`src/rtl/toggle_cover_pkg.sv`:
```
// Shared types and helpers for the toggle-coverage collector.
// Cover point p = 2*bit + dir, offset by the instance's global base index.
package toggle_cover_pkg;

   localparam logic DIR_RISE = 1'b0;
   localparam logic DIR_FALL = 1'b1;

   // Widest vector popcount() accepts; wider callers are truncated.
   localparam int unsigned POP_MAX_W = 256;

   typedef enum logic {
      ST_PRIME = 1'b0,
      ST_RUN   = 1'b1
   } state_e;

   function automatic int unsigned point_index(input int unsigned base,
                                               input int unsigned bit_pos,
                                               input logic        dir);
      return base + 2 * bit_pos + {31'b0, dir};
   endfunction

   function automatic int unsigned popcount(input logic [POP_MAX_W-1:0] v);
      int unsigned n;
      n = 0;
      for (int i = 0; i < POP_MAX_W; i++) begin
         n += 32'(v[i]);
      end
      return n;
   endfunction

endpackage

```
`src/rtl/toggle_cover_prienc.sv`:
```
// Lowest-set-bit priority encoder over the interleaved pend vector.
module toggle_cover_prienc #(
   parameter  int unsigned N  = 72,
   localparam int unsigned IW = (N > 1) ? $clog2(N) : 1
) (
   input  logic [N-1:0]  vec_i,
   output logic          found_o,
   output logic [IW-1:0] idx_o
);

   always_comb begin
      found_o = 1'b0;
      idx_o   = '0;
      for (int i = N - 1; i >= 0; i--) begin
         if (vec_i[i]) begin
            found_o = 1'b1;
            idx_o   = IW'(i);
         end
      end
   end

endmodule

```
`src/rtl/toggle_cover_collector.sv`:
```
// Toggle-coverage producer: first-hit detection per bit/direction, each newly
// covered point emitted once as a global index on a valid/ready stream.
module toggle_cover_collector
   import toggle_cover_pkg::*;
#(
   parameter int unsigned WIDTH       = 36,
   parameter int unsigned COVER_INDEX = 0,
   parameter int unsigned IDX_W       = 32,
   parameter int unsigned CNT_W       = $clog2(2 * WIDTH + 1)
) (
   input  logic             clock,
   input  logic             reset,
   input  logic             enable,
   input  logic             clear,
   input  logic [WIDTH-1:0] sig_in,
   output logic             out_valid,
   input  logic             out_ready,
   output logic [IDX_W-1:0] out_index,
   output logic             out_rise,
   output logic [CNT_W-1:0] hit_count
);

   localparam int unsigned NPTS = 2 * WIDTH;
   localparam int unsigned PW   = (NPTS > 1) ? $clog2(NPTS) : 1;

   state_e state_q, state_d;
   logic   prime_c, run_c;

   logic [WIDTH-1:0] prev_q, prev_d;
   logic             primed_q, primed_d;
   logic [WIDTH-1:0] rise_hit_q, rise_hit_d, fall_hit_q, fall_hit_d;
   logic [WIDTH-1:0] rise_pend_q, rise_pend_d, fall_pend_q, fall_pend_d;
   logic             out_valid_q, out_valid_d;
   logic [IDX_W-1:0] out_index_q, out_index_d;
   logic             out_rise_q, out_rise_d;
   logic [CNT_W-1:0] hit_count_q, hit_count_d;

   logic             detect_c, load_c;
   logic [WIDTH-1:0] rise_new_c, fall_new_c;
   logic [NPTS-1:0]  pend_vec_c, sel_mask_c;
   logic             sel_found_c;
   logic [PW-1:0]    sel_idx_c;

   // State register
   always_ff @(posedge clock) begin
      if (reset) begin
         state_q <= ST_PRIME;
      end else begin
         state_q <= state_d;
      end
   end

   always_comb begin
      state_d = state_q;
      case (state_q)
         ST_PRIME: state_d = ST_RUN;
         ST_RUN:   state_d = ST_RUN;
         default:  state_d = ST_PRIME;
      endcase
   end

   always_comb begin
      prime_c = 1'b0;
      run_c   = 1'b0;
      case (state_q)
         ST_PRIME: prime_c = 1'b1;
         ST_RUN:   run_c   = 1'b1;
         default:  prime_c = 1'b1;
      endcase
   end

   // Interleave pend maps so point order is bit-major with rise before fall.
   always_comb begin
      pend_vec_c = '0;
      for (int b = 0; b < WIDTH; b++) begin
         pend_vec_c[2 * b + 32'(DIR_RISE)] = rise_pend_q[b];
         pend_vec_c[2 * b + 32'(DIR_FALL)] = fall_pend_q[b];
      end
   end

   toggle_cover_prienc #(
      .N (NPTS)
   ) u_prienc (
      .vec_i   (pend_vec_c),
      .found_o (sel_found_c),
      .idx_o   (sel_idx_c)
   );

   always_comb begin
      prev_d      = sig_in;
      primed_d    = primed_q | prime_c;
      detect_c    = run_c & primed_q & enable & ~clear;
      rise_new_c  = detect_c ? (~prev_q & sig_in & ~rise_hit_q) : '0;
      fall_new_c  = detect_c ? (prev_q & ~sig_in & ~fall_hit_q) : '0;
      load_c      = ~out_valid_q | out_ready;
      sel_mask_c  = (load_c & sel_found_c) ? (NPTS'(1) << sel_idx_c) : '0;

      out_valid_d = out_valid_q;
      out_index_d = out_index_q;
      out_rise_d  = out_rise_q;
      if (load_c) begin
         out_valid_d = sel_found_c;
         if (sel_found_c) begin
            out_index_d = IDX_W'(point_index(COVER_INDEX, 32'(sel_idx_c >> 1),
                                             sel_idx_c[0]));
            out_rise_d  = (sel_idx_c[0] == DIR_RISE);
         end
      end

      // The selected point was already hit, so it can never be re-pended here.
      rise_pend_d = rise_pend_q | rise_new_c;
      fall_pend_d = fall_pend_q | fall_new_c;
      for (int b = 0; b < WIDTH; b++) begin
         if (sel_mask_c[2 * b + 32'(DIR_RISE)]) rise_pend_d[b] = 1'b0;
         if (sel_mask_c[2 * b + 32'(DIR_FALL)]) fall_pend_d[b] = 1'b0;
      end
      rise_hit_d  = rise_hit_q | rise_new_c;
      fall_hit_d  = fall_hit_q | fall_new_c;
      hit_count_d = hit_count_q
                  + CNT_W'(popcount(POP_MAX_W'({fall_new_c, rise_new_c})));

      if (clear) begin
         rise_hit_d  = '0;
         fall_hit_d  = '0;
         rise_pend_d = '0;
         fall_pend_d = '0;
         hit_count_d = '0;
         out_valid_d = 1'b0;
      end
   end

   always_ff @(posedge clock) begin
      if (reset) begin
         prev_q      <= '0;
         primed_q    <= 1'b0;
         rise_hit_q  <= '0;
         fall_hit_q  <= '0;
         rise_pend_q <= '0;
         fall_pend_q <= '0;
         out_valid_q <= 1'b0;
         out_index_q <= '0;
         out_rise_q  <= 1'b0;
         hit_count_q <= '0;
      end else begin
         prev_q      <= prev_d;
         primed_q    <= primed_d;
         rise_hit_q  <= rise_hit_d;
         fall_hit_q  <= fall_hit_d;
         rise_pend_q <= rise_pend_d;
         fall_pend_q <= fall_pend_d;
         out_valid_q <= out_valid_d;
         out_index_q <= out_index_d;
         out_rise_q  <= out_rise_d;
         hit_count_q <= hit_count_d;
      end
   end

   assign out_valid = out_valid_q;
   assign out_index = out_index_q;
   assign out_rise  = out_rise_q;
   assign hit_count = hit_count_q;

endmodule

```
`config.mk`:
```
export PLATFORM = asap7
export DESIGN_NAME = toggle_cover_collector
export DESIGN_NICKNAME = d
export VERILOG_FILES = /design/src/rtl/toggle_cover_pkg.sv /design/src/rtl/toggle_cover_prienc.sv /design/src/rtl/toggle_cover_collector.sv
export SDC_FILE = /design/constraint.sdc
export NUM_CORES = 1
export LEC_CHECK = 0
export ABC_AREA = 0
export ABC_CLOCK_PERIOD_IN_PS = 1150
export BUFFER_PORTS_ARGS = -buffer_cell BUFx2_ASAP7_75t_R
export CAP_MARGIN = 40
export CORE_MARGIN = 3
export CORE_UTILIZATION = 35
export CORNER = TC
export CTS_CLUSTER_DIAMETER = 10
export CTS_CLUSTER_SIZE = 24
export DETAILED_ROUTE_END_ITERATION = 10
export GPL_ROUTABILITY_DRIVEN = 0
export PLACE_DENSITY = 0.63
export SLEW_MARGIN = 20
export SYNTH_ARGS = -nofsm -noshare
export SYNTH_HDL_FRONTEND = slang
export SYNTH_SLANG_ARGS = --single-unit
export TNS_END_PERCENT = 20
```
`constraint.sdc`:
```
# times in ps, capacitances in fF
create_clock -name clock -period 1150 [get_ports clock]
set_input_delay 0 -clock clock [delete_from_list [all_inputs] [get_ports clock]]
set_output_delay 0 -clock clock [all_outputs]
set_load 2 [all_outputs]
```
# After elaboration in Yosys (flattened, before gate mapping)
# Cells that the tools add are included.
# totals
reg_bits,223
in_bits,41
out_inout_bits,41
wordCells,400
# op_classes
addsub,73
shifts,1
n_mux,150
bitwise,21
reduce_logical,74
# ops
cell,n
2-to-1 mux 7 bit,72
adder 7 x 1 -> 7 bit,65
OR reduction 3 bit,72
bitwise AND 36 bit,4
NOT 36 bit,4
bitwise OR 36 bit,4
2-to-1 mux 1 bit,75
2-to-1 mux 36 bit,2
2-to-1 mux 72 bit,1
"<< shifter 1 x 7 -> 72 bit, first input constant",1
adder 7 x 1 -> 8 bit,1
adder 6 x 1 -> 7 bit,1
adder 7 bit,1
adder 5 x 1 -> 6 bit,1
adder 4 x 1 -> 5 bit,1
adder 3 x 1 -> 4 bit,1
bitwise AND 1 bit,4
adder 2 x 1 -> 3 bit,1
NOT 1 bit,3
adder 1 x 1 -> 2 bit,1
bitwise OR 1 bit,2
AND reduction 2 bit,1
OR reduction 2 bit,1

# Longest topological paths before layout
# Gate-level depths: netlist (run 1).
# depth
word_depth,77
ltp_mapped,36
mapped_depth_nobuf,34

# Hierarchy
# Synthesis (run 1) repeated with hierarchy kept, for this count alone.
# unflattened
hier_cells,1268
hier_area_um2,158.135
# by_module_without_submodules
module,n_inst,cells_each,area_per_inst_um2,seq_area_each_um2
toggle_cover_collector,1,1085,142.738,57.737
toggle_cover_prienc,1,183,15.396,0.000

# Least setup slack after synthesis (run 1)
# OpenSTA, ideal clock, no wires.
# synth_path
path_kind,reg-to-reg
from,register state_q
to,"register hit_count_q[6], in the netlist hit_count[6]"
setup_time_ps,17.8
arrival_ps,1045.6
required_time_ps,1132.2
setup_slack_ps,86.7
stages_incl_launch_ff,36
n_path_buf,2
synth_period_minus_slack_ps,1063.3
path_cell_list,DFFHQNx1 -> OR4x1 -> BUFx2 -> BUFx2 -> OR4x1 -> INVx1 -> FAx1 -> INVx1 -> FAx1 -> INVx1 -> FAx1 -> INVx1 -> FAx1 -> INVx1 -> FAx1 -> INVx1 -> FAx1 -> INVx1 -> FAx1 -> INVx1 -> FAx1 -> INVx1 -> FAx1 -> INVx1 -> FAx1 -> INVx1 -> FAx1 -> INVx1 -> FAx1 -> INVx1 -> FAx1 -> FAx1 -> XNOR2x2 -> XNOR2x2 -> XNOR2x2 -> AND2x2
# synth_between
elab_chain_cells,77
word_cells_on_any_way,78
classes_between,add/sub (72); mux (3); bitwise (3)
# synth_rtl
element,line_no,source
"start, declared",toggle_cover_collector.sv:26,"state_e state_q, state_d;"
"start signal, assigned",toggle_cover_collector.sv:49,state_q <= state_d;
2-to-1 mux 1 bit (*),toggle_cover_collector.sv:65,case (state_q)
bitwise AND 1 bit (*) (3 in series),toggle_cover_collector.sv:92,detect_c = run_c & primed_q & enable & ~clear;
2-to-1 mux 36 bit,toggle_cover_collector.sv:93,rise_new_c = detect_c ? (~prev_q & sig_in & ~rise_hit_q) : '0;
adder 1 x 1 -> 2 bit,toggle_cover_pkg.sv:26,n += 32'(v[i]);
adder 2 x 1 -> 3 bit,toggle_cover_pkg.sv:26,
adder 3 x 1 -> 4 bit,toggle_cover_pkg.sv:26,
adder 4 x 1 -> 5 bit,toggle_cover_pkg.sv:26,
adder 5 x 1 -> 6 bit,toggle_cover_pkg.sv:26,
adder 6 x 1 -> 7 bit,toggle_cover_pkg.sv:26,
adder 7 x 1 -> 7 bit (64 in series),toggle_cover_pkg.sv:26,
adder 7 x 1 -> 7 bit (*),toggle_cover_pkg.sv:26,
adder 7 bit (*),toggle_cover_collector.sv:120,"+ CNT_W'(popcount(POP_MAX_W'({fall_new_c, rise_new_c})));"
"end signal, assigned",toggle_cover_collector.sv:154,hit_count_q <= hit_count_d;
"end, declared",toggle_cover_collector.sv:36,"logic [CNT_W-1:0] hit_count_q, hit_count_d;"
# Mark *: on every way between the ends. The rest lies on a longest branch, timed or not.
# A chain may end at the register's enable or synchronous reset.

# Worst setup path after layout (run 1)
# Ends and elaborated chain as after synthesis.

==> impl_summary.log, run 1 <==
INFO  metric synth.area.top_cells = DFFHQNx1_ASAP7_75t_R, OA21x2_ASAP7_75t_R, FAx1_ASAP7_75t_R, INVx1_ASAP7_75t_R, AOI21x1_ASAP7_75t_R
INFO  metric drc = 0
INFO  metric timing.critical_path.to_type = flop
INFO  metric switchingPower = 125 uW
INFO  metric final_core_util = 0.413
INFO  metric hold_path_startpoint = sig_in[23]
INFO  metric drv_cap = 0
INFO  metric critical_path.startpoint = state_q
INFO  metric dp_slack = 49.9 ps
INFO  metric detailroute.via_count = 11378
INFO  metric status = finished, final reports clean
INFO  metric grt_pass1_wl = 5840 um
INFO  metric detailedRoute.firstIterationViolations = 218
INFO  metric syn-cell-area = 155 um^2
INFO  metric drt_pre_antenna_iters = 4
INFO  metric port_buffers = 56
INFO  metric ctsHtreeMaxLevel = 4
INFO  metric clock-sinks = 198
INFO  metric grt_usage = 0.0636
INFO  metric place_hpwl = 2980 um
INFO  metric timing_max_transition_violations_final = 0
INFO  metric clockPowerShare = 0.385
INFO  metric drive_gt1_frac = 0.389
INFO  metric max_stage_delay = 58 ps
INFO  metric total_leakage_power = 182 nW
INFO  metric maxClockFrequency = 0.914 GHz
INFO  metric post-synth-top-area-cell = DFFHQNx1_ASAP7_75t_R
INFO  metric power.density = 2510 nW/um^2
INFO  metric ys_types = 30
INFO  metric final_common_cell = INVx1_ASAP7_75t_R
INFO  metric syn-instance-count = 1262
INFO  metric period_minus_slack = 1094 ps
INFO  metric relSlewSlack = 0.354
INFO  metric share_comb_of_total_power = 0.151
INFO  metric num-nets-final = 1579
INFO  metric route.antenna.remaining_nets = 0
INFO  metric synth-warning-count = 1
INFO  metric finalSetupViolCount = 0
INFO  metric die_w = 27.1 um
INFO  metric switching_share = 0.276
INFO  metric number_of_synthesized_register_bits = 198
INFO  metric hold_viol = 0
INFO  metric share_of_yosys_cell_area_claimed_by_the_top_area_cell_type = 0.372
INFO  metric cts_root_buffer = BUFx4_ASAP7_75t_R
INFO  metric cts.clk_slew.worst_paths = 20 ps
INFO  metric antennaDiodeCount = 0
INFO  metric grt_pass1_vias = 10530
INFO  metric die_extent_in_y = 27.1 um
INFO  metric timing.rr.start = state_q
INFO  metric seqPwrFrac = 0.464
INFO  metric hold_path_class = input port to flop
INFO  metric critical_path.most_common_cell = FAx1_ASAP7_75t_R
INFO  metric seq_area_frac_synth = 0.372
INFO  metric initial_core_util = 0.355
INFO  metric finalWirelength = 3900 um
INFO  metric timing.critical_path.fanout_max = 26
INFO  metric most_used_cells_in_the_layout_excluding_fill_and_tap_cells = INVx1_ASAP7_75t_R, BUFx2_ASAP7_75t_R, DFFHQNx1_ASAP7_75t_R
INFO  metric gr-total-overflow = 0
INFO  metric slowest_stage_cell_cp = DFFHQNx1_ASAP7_75t_R
INFO  metric max_slew.worst_pin.slew = 207 ps
INFO  metric critPathKind = flop to flop
INFO  metric clk_path_buf_depth = 2
INFO  metric area_delta_synth_final = 16.4%
INFO  metric worst_path_arrival = 1169 ps
INFO  metric cts-buffers-inserted = 17
INFO  metric power = 452 uW
INFO  metric fin_ws = 56.2 ps
INFO  metric grt_start_max_net_pins = 40
INFO  metric wire_per_inst = 2.37 um
INFO  metric finalClockSkew = 8.18 ps
INFO  metric ir_drop = 1210 uV
INFO  metric internal_power = 327 uW
INFO  metric row_count = 77
INFO  metric pin_count = 82
INFO  metric core_area = 437 um^2
INFO  metric critPathLaunchType = flop
INFO  metric finalCritPeriodShare = 0.951
INFO  metric cts_tree = done
INFO  metric critical_path_required = 1225 ps
INFO  metric die_ar = 732 um^2
INFO  metric syn_avg_cell_area = 0.123 um^2
INFO  metric viasPerCell = 6.93
INFO  metric worst_skew_pair_later_pin_latency = 91 ps
[synth_stat cells]
| cell type | instances |
|---|---|
| AND2x2_ASAP7_75t_R | 66 |
| AND3x1_ASAP7_75t_R | 35 |
| AND4x1_ASAP7_75t_R | 54 |
| AND5x1_ASAP7_75t_R | 3 |
| AO21x1_ASAP7_75t_R | 41 |
| AO21x2_ASAP7_75t_R | 1 |
| AO221x1_ASAP7_75t_R | 1 |
| AO32x1_ASAP7_75t_R | 1 |
| AOI21x1_ASAP7_75t_R | 58 |
| AOI221x1_ASAP7_75t_R | 4 |
| BUFx12f_ASAP7_75t_R | 1 |
| BUFx2_ASAP7_75t_R | 84 |
| BUFx3_ASAP7_75t_R | 2 |
| BUFx6f_ASAP7_75t_R | 4 |
| DFFHQNx1_ASAP7_75t_R | 198 |
| FAx1_ASAP7_75t_R | 61 |
| INVx1_ASAP7_75t_R | 258 |
| MAJx2_ASAP7_75t_R | 9 |
| NAND2x1_ASAP7_75t_R | 59 |
| NAND3x1_ASAP7_75t_R | 1 |
| NOR2x1_ASAP7_75t_R | 20 |
| OA211x2_ASAP7_75t_R | 23 |
| OA21x2_ASAP7_75t_R | 132 |
| OAI21x1_ASAP7_75t_R | 14 |
| OR2x2_ASAP7_75t_R | 14 |
| OR3x1_ASAP7_75t_R | 51 |
| OR4x1_ASAP7_75t_R | 35 |
| TIELOx1_ASAP7_75t_R | 1 |
| XNOR2x2_ASAP7_75t_R | 20 |
| XOR2x2_ASAP7_75t_R | 11 |
[layer usage]
metal | track usage | up-vias | wire (um)
M3 | 0.123 | 632 | 1820
M1 | - | 4324 | -
M5 | 0.0161 | 2 | 125
M7 | 0 | - | 0
M6 | 0 | 0 | 0
M2 | 0.150 | 6335 | 1540
M4 | 0.0198 | 85 | 404
[through the flow]
stage               instance area [um^2]  TNS [ps]  hold slack [ps]  std cells
finish                               181         0             6.29       1643
detailed placement                   160         0             27.4       1419
CTS                                  180         0            0.163       1637
floorplan                            156         0            -2.84       1286
global route                         181    -0.518            0.470       1643
global placement                     158         0             27.3       1413
[cell families after synthesis]
logic type	after synthesis	share of synthesized area
AO/OA/AOI/OAI	275	0.189
XOR/XNOR	31	0.0320
adder cells (fa/ha/maj)	70	0.0879
buffers and inverters	349	0.119
flip-flops	198	0.372
other	1	0.000282
AND/OR/NAND/NOR	338	0.200
[path summary, 6_finish.rpt]
kind                     to  cells past startpoint  slack [ps]
min              prev_q[23]                      6           6
min reg2reg  rise_hit_q[34]                      1          53
max            hit_count[6]                     33          56
max reg2reg    hit_count[6]                     33          56
[power groups by stage]
stage                     Combinational (mW)  Sequential, mW  Clock, mW
after floorplan                       0.0494           0.217          0
after global placement                0.0560           0.218          0
after detailed placement              0.0578           0.218          0
after CTS                             0.0682           0.210      0.175
after global routing                  0.0719           0.210      0.181
final                                 0.0683           0.210      0.174
[what timing repair did]
item	4_1_cts	5_1_grt
setup buffers	0	3
setup endpoints to repair	0	1
endpoints found under the hold margin	188	7
gates resized for setup	0	9
hold buffers	187	3
[worst max-delay path: cells and delay by family (launching register included)]
family | cells | cell delay, ps
adders and majority gates | 13 | 476
and+or+nand+nor | 3 | 119
DFF | 1 | 58
buffers and inverters | 13 | 283
xor gates and xnor gates | 4 | 134
[cell type report]
cell class | instances | area [um^2]
Clock buffer | 22 | 4.64
Clock inverter | 9 | 1.97
Fill cell | 2086 | 256
Inverter | 258 | 11.4
Multi-Input combinational cell | 714 | 79.0
Sequential cell | 198 | 57.7
Tap cell | 154 | 4.49
Tie cell | 25 | 1.09
Timing Repair Buffer | 263 | 20.2
[sequential cells by signal (all words and copies together) (netlist names)]
signal,flops
rise_pend_q,36
fall_hit_q,36
rise_hit_q,36
primed_q,1
prev_q,36
state_q,1
out_valid,1
hit_count,7
out_index,7
fall_pend_q,36
out_rise,1
Power figures use the tool's default switching activity.
==> run 2, diff against run 1 <==
--- a/config.mk
+++ b/config.mk
@@ -11,5 +11,5 @@
 export CAP_MARGIN = 40
 export CORE_MARGIN = 3
-export CORE_UTILIZATION = 35
+export CORE_UTILIZATION = 25
 export CORNER = TC
 export CTS_CLUSTER_DIAMETER = 10
@@ -17,5 +17,5 @@
 export DETAILED_ROUTE_END_ITERATION = 10
 export GPL_ROUTABILITY_DRIVEN = 0
-export PLACE_DENSITY = 0.63
+export PLACE_DENSITY = 0.52
 export SLEW_MARGIN = 20
 export SYNTH_ARGS = -nofsm -noshare
==> constraint.sdc (replaced) <==
# times in ps, capacitances in fF
create_clock -name clock -period 1150 [get_ports clock]
set_input_delay 230 -clock clock [delete_from_list [all_inputs] [get_ports clock]]
set_output_delay 230 -clock clock [all_outputs]
set_load 2 [all_outputs]
==> run 2 against run 1 <==
  * Global-route usage down 1.2 points
  * Maximum frequency down 6.9%
  * Final area down 2.6%
  * Largest power group is now the clock network
  * Core utilization down 13 points
  * First-iteration DRC count up 22%
  * Clock power up 26%
  * The run now ends with setup timing unresolved
  * Die area up 31%
  * Sequential power about the same
  * Sequential cell count unchanged
  * Register-to-register slack better by 27 ps
  * Non-clock buffer count down 110
  * Total power up 8.4%
==> impl_summary.log, run 2 (synthesis gave the netlist of run 1 again) <==
INFO  metric final_common_cell = INVx1_ASAP7_75t_R
INFO  metric maxClockFrequency = 0.851 GHz (-6.9%)
INFO  metric power.density = 2790 nW/um^2 (+11%)
INFO  metric total_leakage_power = 185 nW (+2.1%)
INFO  metric critPathLaunchType = input port
INFO  metric finalWirelength = 4080 um (+4.8%)
INFO  metric pin_count = 82 (unchanged)
INFO  metric place_hpwl = 3250 um (+9.0%)
INFO  metric worst_path_arrival = 1238 ps (+69 ps)
INFO  metric detailroute.via_count = 10717 (-5.8%)
INFO  metric finalClockSkew = 10.2 ps (+2.06 ps)
INFO  metric most_used_cells_in_the_layout_excluding_fill_and_tap_cells = INVx1_ASAP7_75t_R, DFFHQNx1_ASAP7_75t_R, OA21x2_ASAP7_75t_R
INFO  metric row_count = 91 (+18%)
INFO  metric antennaDiodeCount = 0 (unchanged)
INFO  metric num-nets-final = 1469 (-7.0%)
INFO  metric cts-buffers-inserted = 17 (unchanged)
INFO  metric ctsHtreeMaxLevel = 4 (unchanged)
INFO  metric area_delta_synth_final = 13.3%
INFO  metric period_minus_slack = 1175 ps (+81.0 ps)
INFO  metric cts_root_buffer = BUFx8_ASAP7_75t_R
INFO  metric drt_pre_antenna_iters = 5 (+1)
INFO  metric viasPerCell = 6.87 (-0.80%)
INFO  metric critical_path.most_common_cell = FAx1_ASAP7_75t_R
INFO  metric violated_checks = setup timing
INFO  metric final_core_util = 0.288 (-0.125)
INFO  metric detailedRoute.firstIterationViolations = 267 (+22%)
INFO  metric ir_drop = 1530 uV (+27%)
INFO  metric cts_tree = done
INFO  metric clk_path_buf_depth = 2 (unchanged)
INFO  metric grt_start_max_net_pins = 47 (+18%)
INFO  metric rr_worst_depth = 34 (+3.0%)
INFO  metric drive_gt1_frac = 0.337 (-0.0514)
INFO  metric fill_cells = 2784 (+33%)
INFO  metric core_area = 610 um^2 (+40%)
INFO  metric wire_per_inst = 2.62 um (+10%)
INFO  metric critPathKind = input port to flop
INFO  metric timing_max_transition_violations_final = 0 (unchanged)
INFO  metric die_w = 30.9 um (+14%)
INFO  metric die_ar = 956 um^2 (+31%)
INFO  metric cts.clk_slew.worst_paths = 14 ps (-6 ps)
INFO  metric status = finished with violations
INFO  metric die_extent_in_y = 30.9 um (+14%)
INFO  metric hold_viol = 0 (unchanged)
INFO  metric hold-path-cell-count = 1 (-5)
INFO  metric clock-sinks = 198 (unchanged)
INFO  metric accumulated_negative_setup_slack = -24.8 ps (-24.8 ps)
INFO  metric port_buffers = 56 (unchanged)
INFO  metric max_slew.worst_pin.slew = 219 ps (+12.3 ps)
INFO  metric gr-total-overflow = 0 (unchanged)
INFO  metric slowest_stage_cell_cp = FAx1_ASAP7_75t_R
INFO  metric worst_hold_slack = 52.9 ps (+46.6 ps)
INFO  metric timing.critical_path.to_type = flop
INFO  metric timing.critical_path.fanout_max = 15 (-42%)
INFO  metric grt_pass1_vias = 9804 (-6.9%)
INFO  metric finalCritPeriodShare = 1.02 (+0.0704)
INFO  metric grt_usage = 0.0517 (-0.0119)
INFO  metric worst_skew_pair_later_pin_latency = 86 ps (-5 ps)
INFO  metric max_stage_delay = 62 ps (+4 ps)
INFO  metric drv_cap = 0 (unchanged)
INFO  metric hold_path_class = flop to flop
INFO  metric dp_slack = -135 ps (-185 ps)
INFO  metric rsz_0062_raised_after_global_routing = true
INFO  metric relSlewSlack = 0.315 (-0.0385)
INFO  metric drc = 0 (unchanged)
INFO  metric critical_path_required = 1213 ps (-12 ps)
INFO  metric grt_pass1_wl = 6020 um (+3.0%)
INFO  metric finalSetupViolCount = 1 (+1)
INFO  metric fin_ws = -24.8 ps (-81.0 ps)
INFO  metric initial_core_util = 0.254 (-0.101)
INFO  metric route.antenna.remaining_nets = 0 (unchanged)
run 2: cell count changes in the layout (fill, tap and decap cells not counted), moves of 2 or more:
cell	before	now
BUFx2_ASAP7_75t_R	247	55
BUFx3_ASAP7_75t_R	9	90
BUFx16f_ASAP7_75t_R	2	18
BUFx10_ASAP7_75t_R	17	3
AND4x1_ASAP7_75t_R	51	54
AND4x2_ASAP7_75t_R	3	0
CKINVDCx5p33_ASAP7_75t_R	2	0
INVx3_ASAP7_75t_R	0	2
INVx8_ASAP7_75t_R	2	0
run 2: critical path, delay by kind of cell:
family | cells | cell delay (ps)
adder cells (fa/ha/maj) | 14 | 508
AND/OR/NAND/NOR | 3 | 108
buffers and inverters | 16 | 281
XOR/XNOR | 3 | 97
run 2: worst paths after layout:
kind / start / endpoint / slack (ps)
setup / recovery: enable / hit_count[6] / -25
hold / removal: fall_hit_q[10] / fall_hit_q[10] / 53
setup reg to reg: state_q / hit_count[6] / 83
hold reg to reg: fall_hit_q[10] / fall_hit_q[10] / 53
run 2: routing by layer:
layer	global-route usage	wire (um)
M6	0	0
M3	0.0942	1820
M2	0.124	1780
M5	0.0157	148
M7	0	0
M4	0.0191	339
run 2: cell type report:
| type | instances | area [um^2] | share of cell area |
|---|---|---|---|
| Multi-Input combinational cell | 714 | 79.0 | 0.449 |
| Sequential cell | 198 | 57.7 | 0.328 |
| Clock buffer | 24 | 6.98 | 0.0397 |
| Tie cell | 25 | 1.09 | 0.00622 |
| Timing Repair Buffer | 153 | 13.6 | 0.0771 |
| Tap cell | 182 | 5.31 | 0.0302 |
| Inverter | 258 | 11.4 | 0.0646 |
| Clock inverter | 6 | 0.816 | 0.00464 |
run 2: what timing repair did:
| action | 4_1_cts | 5_1_grt |
|---|---|---|
| setup endpoints to repair | 1 | 2 |
| setup buffers | 1 | 0 |
| resized for setup | 7 | 0 |
| hold buffers | 0 | 0 |
| gates cloned | 0 | 0 |
| pin swaps | 8 | 0 |
run 2: power breakdown:
part | leakage (nW) | switching [mW] | internal [mW]
logic | 130 | 0.0367 | 0.0236
registers | 43.7 | 0.00235 | 0.209
clock network | 11.7 | 0.0865 | 0.132
total | 185 | 0.126 | 0.365
run 2: metrics by stage:
| step | power (mW) | cell area [um^2] | std cells |
|---|---|---|---|
| finish | 0.491 | 176 | 1560 |
| global route | 0.503 | 176 | 1560 |
| CTS | 0.493 | 176 | 1560 |
| detailed placement | 0.278 | 168 | 1529 |
| global placement | 0.277 | 167 | 1524 |
| floorplan | 0.267 | 156 | 1286 |
==> run 3, diff against run 2 <==
- ABC_CLOCK_PERIOD_IN_PS: 1150 -> 1080
- PLACE_DENSITY: 0.52 -> 0.53
- clock period: 1150 -> 1080 ps (I/O delays scaled with it)
==> run 3 against run 2 <==
  * The flow still finishes with violations (setup timing)
  * Register-to-register slack worse by 60 ps
  * Die area unchanged
  * Critical path depth down 1
  * Total power up 3.5%
  * Via count up 1.1%
  * Combinational power up 6.8%
  * Clock power about the same
  * Global-route usage about the same
  * Sequential power up 7%
  * Critical endpoint unchanged
  * Largest cell class unchanged
  * Largest power group is now registers
==> impl_summary.log, run 3 (synthesis gave the netlist of run 1 again) <==
INFO  metric grt_start_max_net_pins = 47 (unchanged)
INFO  metric ctsHtreeMaxLevel = 4 (unchanged)
INFO  metric cts-buffers-inserted = 17 (unchanged)
INFO  metric period_minus_slack = 1150 ps
INFO  metric path_delay_family = adder cells
INFO  metric m3_routing_resource_usage_after_global_routing = 0.0952 (+0.00106)
INFO  metric cts_tree = done
INFO  metric clock-sinks = 198 (unchanged)
INFO  metric total_leakage_power = 188 nW (+1.4%)
INFO  metric gr-total-overflow = 0 (unchanged)
INFO  metric antennaDiodeCount = 0 (unchanged)
INFO  metric critPathLaunchType = input port
INFO  metric power.density = 2860 nW/um^2 (+2.6%)
INFO  metric accumulated_negative_setup_slack = -69.8 ps (-44.9 ps)
INFO  metric critical_path_required = 1141 ps (-72 ps)
INFO  metric dp_slack = -187 ps (-52.0 ps)
INFO  metric grt_pass1_wl = 5990 um (-0.45%)
INFO  metric timing_max_transition_violations_final = 0 (unchanged)
INFO  metric ir_drop = 1540 uV (+0.70%)
INFO  metric rsz_0062_raised_after_global_routing = true
INFO  metric final_common_cell = INVx1_ASAP7_75t_R
INFO  metric pin_count = 82 (unchanged)
INFO  metric relSlewSlack = 0.321 (+0.00577)
INFO  metric violated_checks = setup timing
INFO  metric die_extent_in_y = 30.9 um (unchanged)
INFO  metric fin_ws = -69.8 ps (-44.9 ps)
INFO  metric timing.critical_path.buf_inv = 15 (-1)
INFO  metric initial_core_util = 0.254 (unchanged)
INFO  metric grtUsagem2 = 0.122 (-0.00174)
INFO  metric status = finished with violations
INFO  metric finalWirelength = 4120 um (+1.0%)
INFO  metric clk_path_buf_depth = 2 (unchanged)
INFO  metric worst_skew_pair_later_pin_latency = 86 ps (about the same)
INFO  metric finalClockSkew = 10.0 ps (-0.225 ps)
INFO  metric slowest_stage_cell_cp = FAx1_ASAP7_75t_R
INFO  metric drv_cap = 0 (unchanged)
INFO  metric max_stage_delay = 54 ps (-8 ps)
INFO  metric cts.clk_slew.worst_paths = 16 ps (about the same)
INFO  metric die_ar = 956 um^2 (unchanged)
INFO  metric drc = 0 (unchanged)
INFO  metric hold_viol = 0 (unchanged)
INFO  metric grt_pass1_vias = 9730 (-0.75%)
INFO  metric finalCritPeriodShare = 1.06
INFO  metric core_area = 610 um^2 (unchanged)
INFO  metric detailroute.via_count = 10830 (+1.1%)
INFO  metric drive_gt1_frac = 0.347 (+0.00976)
INFO  metric fill_cells = 2805 (+0.75%)
INFO  metric most_used_cells_in_the_layout_excluding_fill_and_tap_cells = INVx1_ASAP7_75t_R, DFFHQNx1_ASAP7_75t_R, OA21x2_ASAP7_75t_R
INFO  metric maxClockFrequency = 0.870 GHz
INFO  metric critPathKind = input port to flop
INFO  metric max_slew.worst_pin.slew = 217 ps (-1.85 ps)
INFO  metric critical_path.most_common_cell = FAx1_ASAP7_75t_R
INFO  metric grt.busiest_layer = M2
INFO  metric drt_pre_antenna_iters = 4 (-1)
INFO  metric area_delta_synth_final = 14.3%
INFO  metric timing.critical_path.to_type = flop
INFO  metric finalSetupViolCount = 1 (unchanged)
INFO  metric ff2ff_setup_slack = 23 ps (-60 ps)
INFO  metric num-nets-final = 1484 (+1.0%)
INFO  metric hold_path_class = flop to flop
INFO  metric die_w = 30.9 um (unchanged)
INFO  metric viasPerCell = 6.87 (about the same)
INFO  metric grt_usage = 0.0518 (+0.0000690)
INFO  metric port_buffers = 56 (unchanged)
INFO  metric final_core_util = 0.291 (+0.00244)
INFO  metric wire_per_inst = 2.62 um (about the same)
INFO  metric cts_root_buffer = BUFx8_ASAP7_75t_R
INFO  metric grtUsagem4 = 0.0210 (+0.00187)
INFO  metric route.antenna.remaining_nets = 0 (unchanged)
INFO  metric detailedRoute.firstIterationViolations = 157 (-41%)
INFO  metric timing.critical_path.fanout_max = 24 (+9)
INFO  metric worst_path_arrival = 1211 ps (-27 ps)
INFO  metric row_count = 91 (unchanged)
INFO  metric place_hpwl = 3270 um (+0.74%)
[run 3: path summary, 6_finish.rpt]
path / from / endpoint / cells after the start
worst max register to register: state_q / hit_count[6] / 34
worst min register to register: rise_hit_q[34] / rise_hit_q[34] / 1
worst min-delay path: rise_hit_q[34] / rise_hit_q[34] / 1
worst max-delay path: clear / hit_count[6] / 35
[run 3: what timing repair did]
item                       CTS  global route
setup buffers                2             0
pin swaps                   14             1
setup endpoints to repair    2             3
resized for setup           11             0
hold buffers                 0             0
[run 3: area by class of cell]
class                   count  area, um^2  area share
clock buffers              22        5.98      0.0337
inverters                 258        11.4      0.0644
clock inverters             9        1.65     0.00929
tie cells                  25        1.09     0.00617
repair buffers            168        15.2      0.0855
well taps                 182        5.31      0.0299
flip-flops and latches    198        57.7       0.326
multi-input cells         714        79.0       0.445
[run 3: where the power goes]
part | total [mW] | internal, mW | switching (mW)
clock network | 0.218 | 0.121 | 0.0968
registers | 0.225 | 0.222 | 0.00259
logic | 0.0646 | 0.0256 | 0.0388
[run 3: layer usage]
| layer | routed length, um | part of all wire | vias to the layer above |
|---|---|---|---|
| M1 | - | - | 4133 |
| M4 | 369 | 0.089 | 78 |
| M3 | 1860 | 0.45 | 555 |
| M7 | 0 | 0 | - |
| M6 | 0 | 0 | 0 |
| M5 | 135 | 0.033 | 0 |
| M2 | 1760 | 0.43 | 6064 |
[run 3: through the flow]
| step | hold slack (ps) | std cells | power (mW) | area (um^2) |
|---|---|---|---|---|
| 2_1_floorplan | 51.3 | 1286 | 0.284 | 156 |
| 3_3_place_gp | 52.7 | 1536 | 0.295 | 168 |
| 3_5_place_dp | 53.2 | 1541 | 0.296 | 169 |
| 4_1_cts | 53.3 | 1574 | 0.510 | 177 |
| 5_1_grt | 53.5 | 1576 | 0.521 | 177 |
| 6_report | 52.3 | 1576 | 0.508 | 177 |
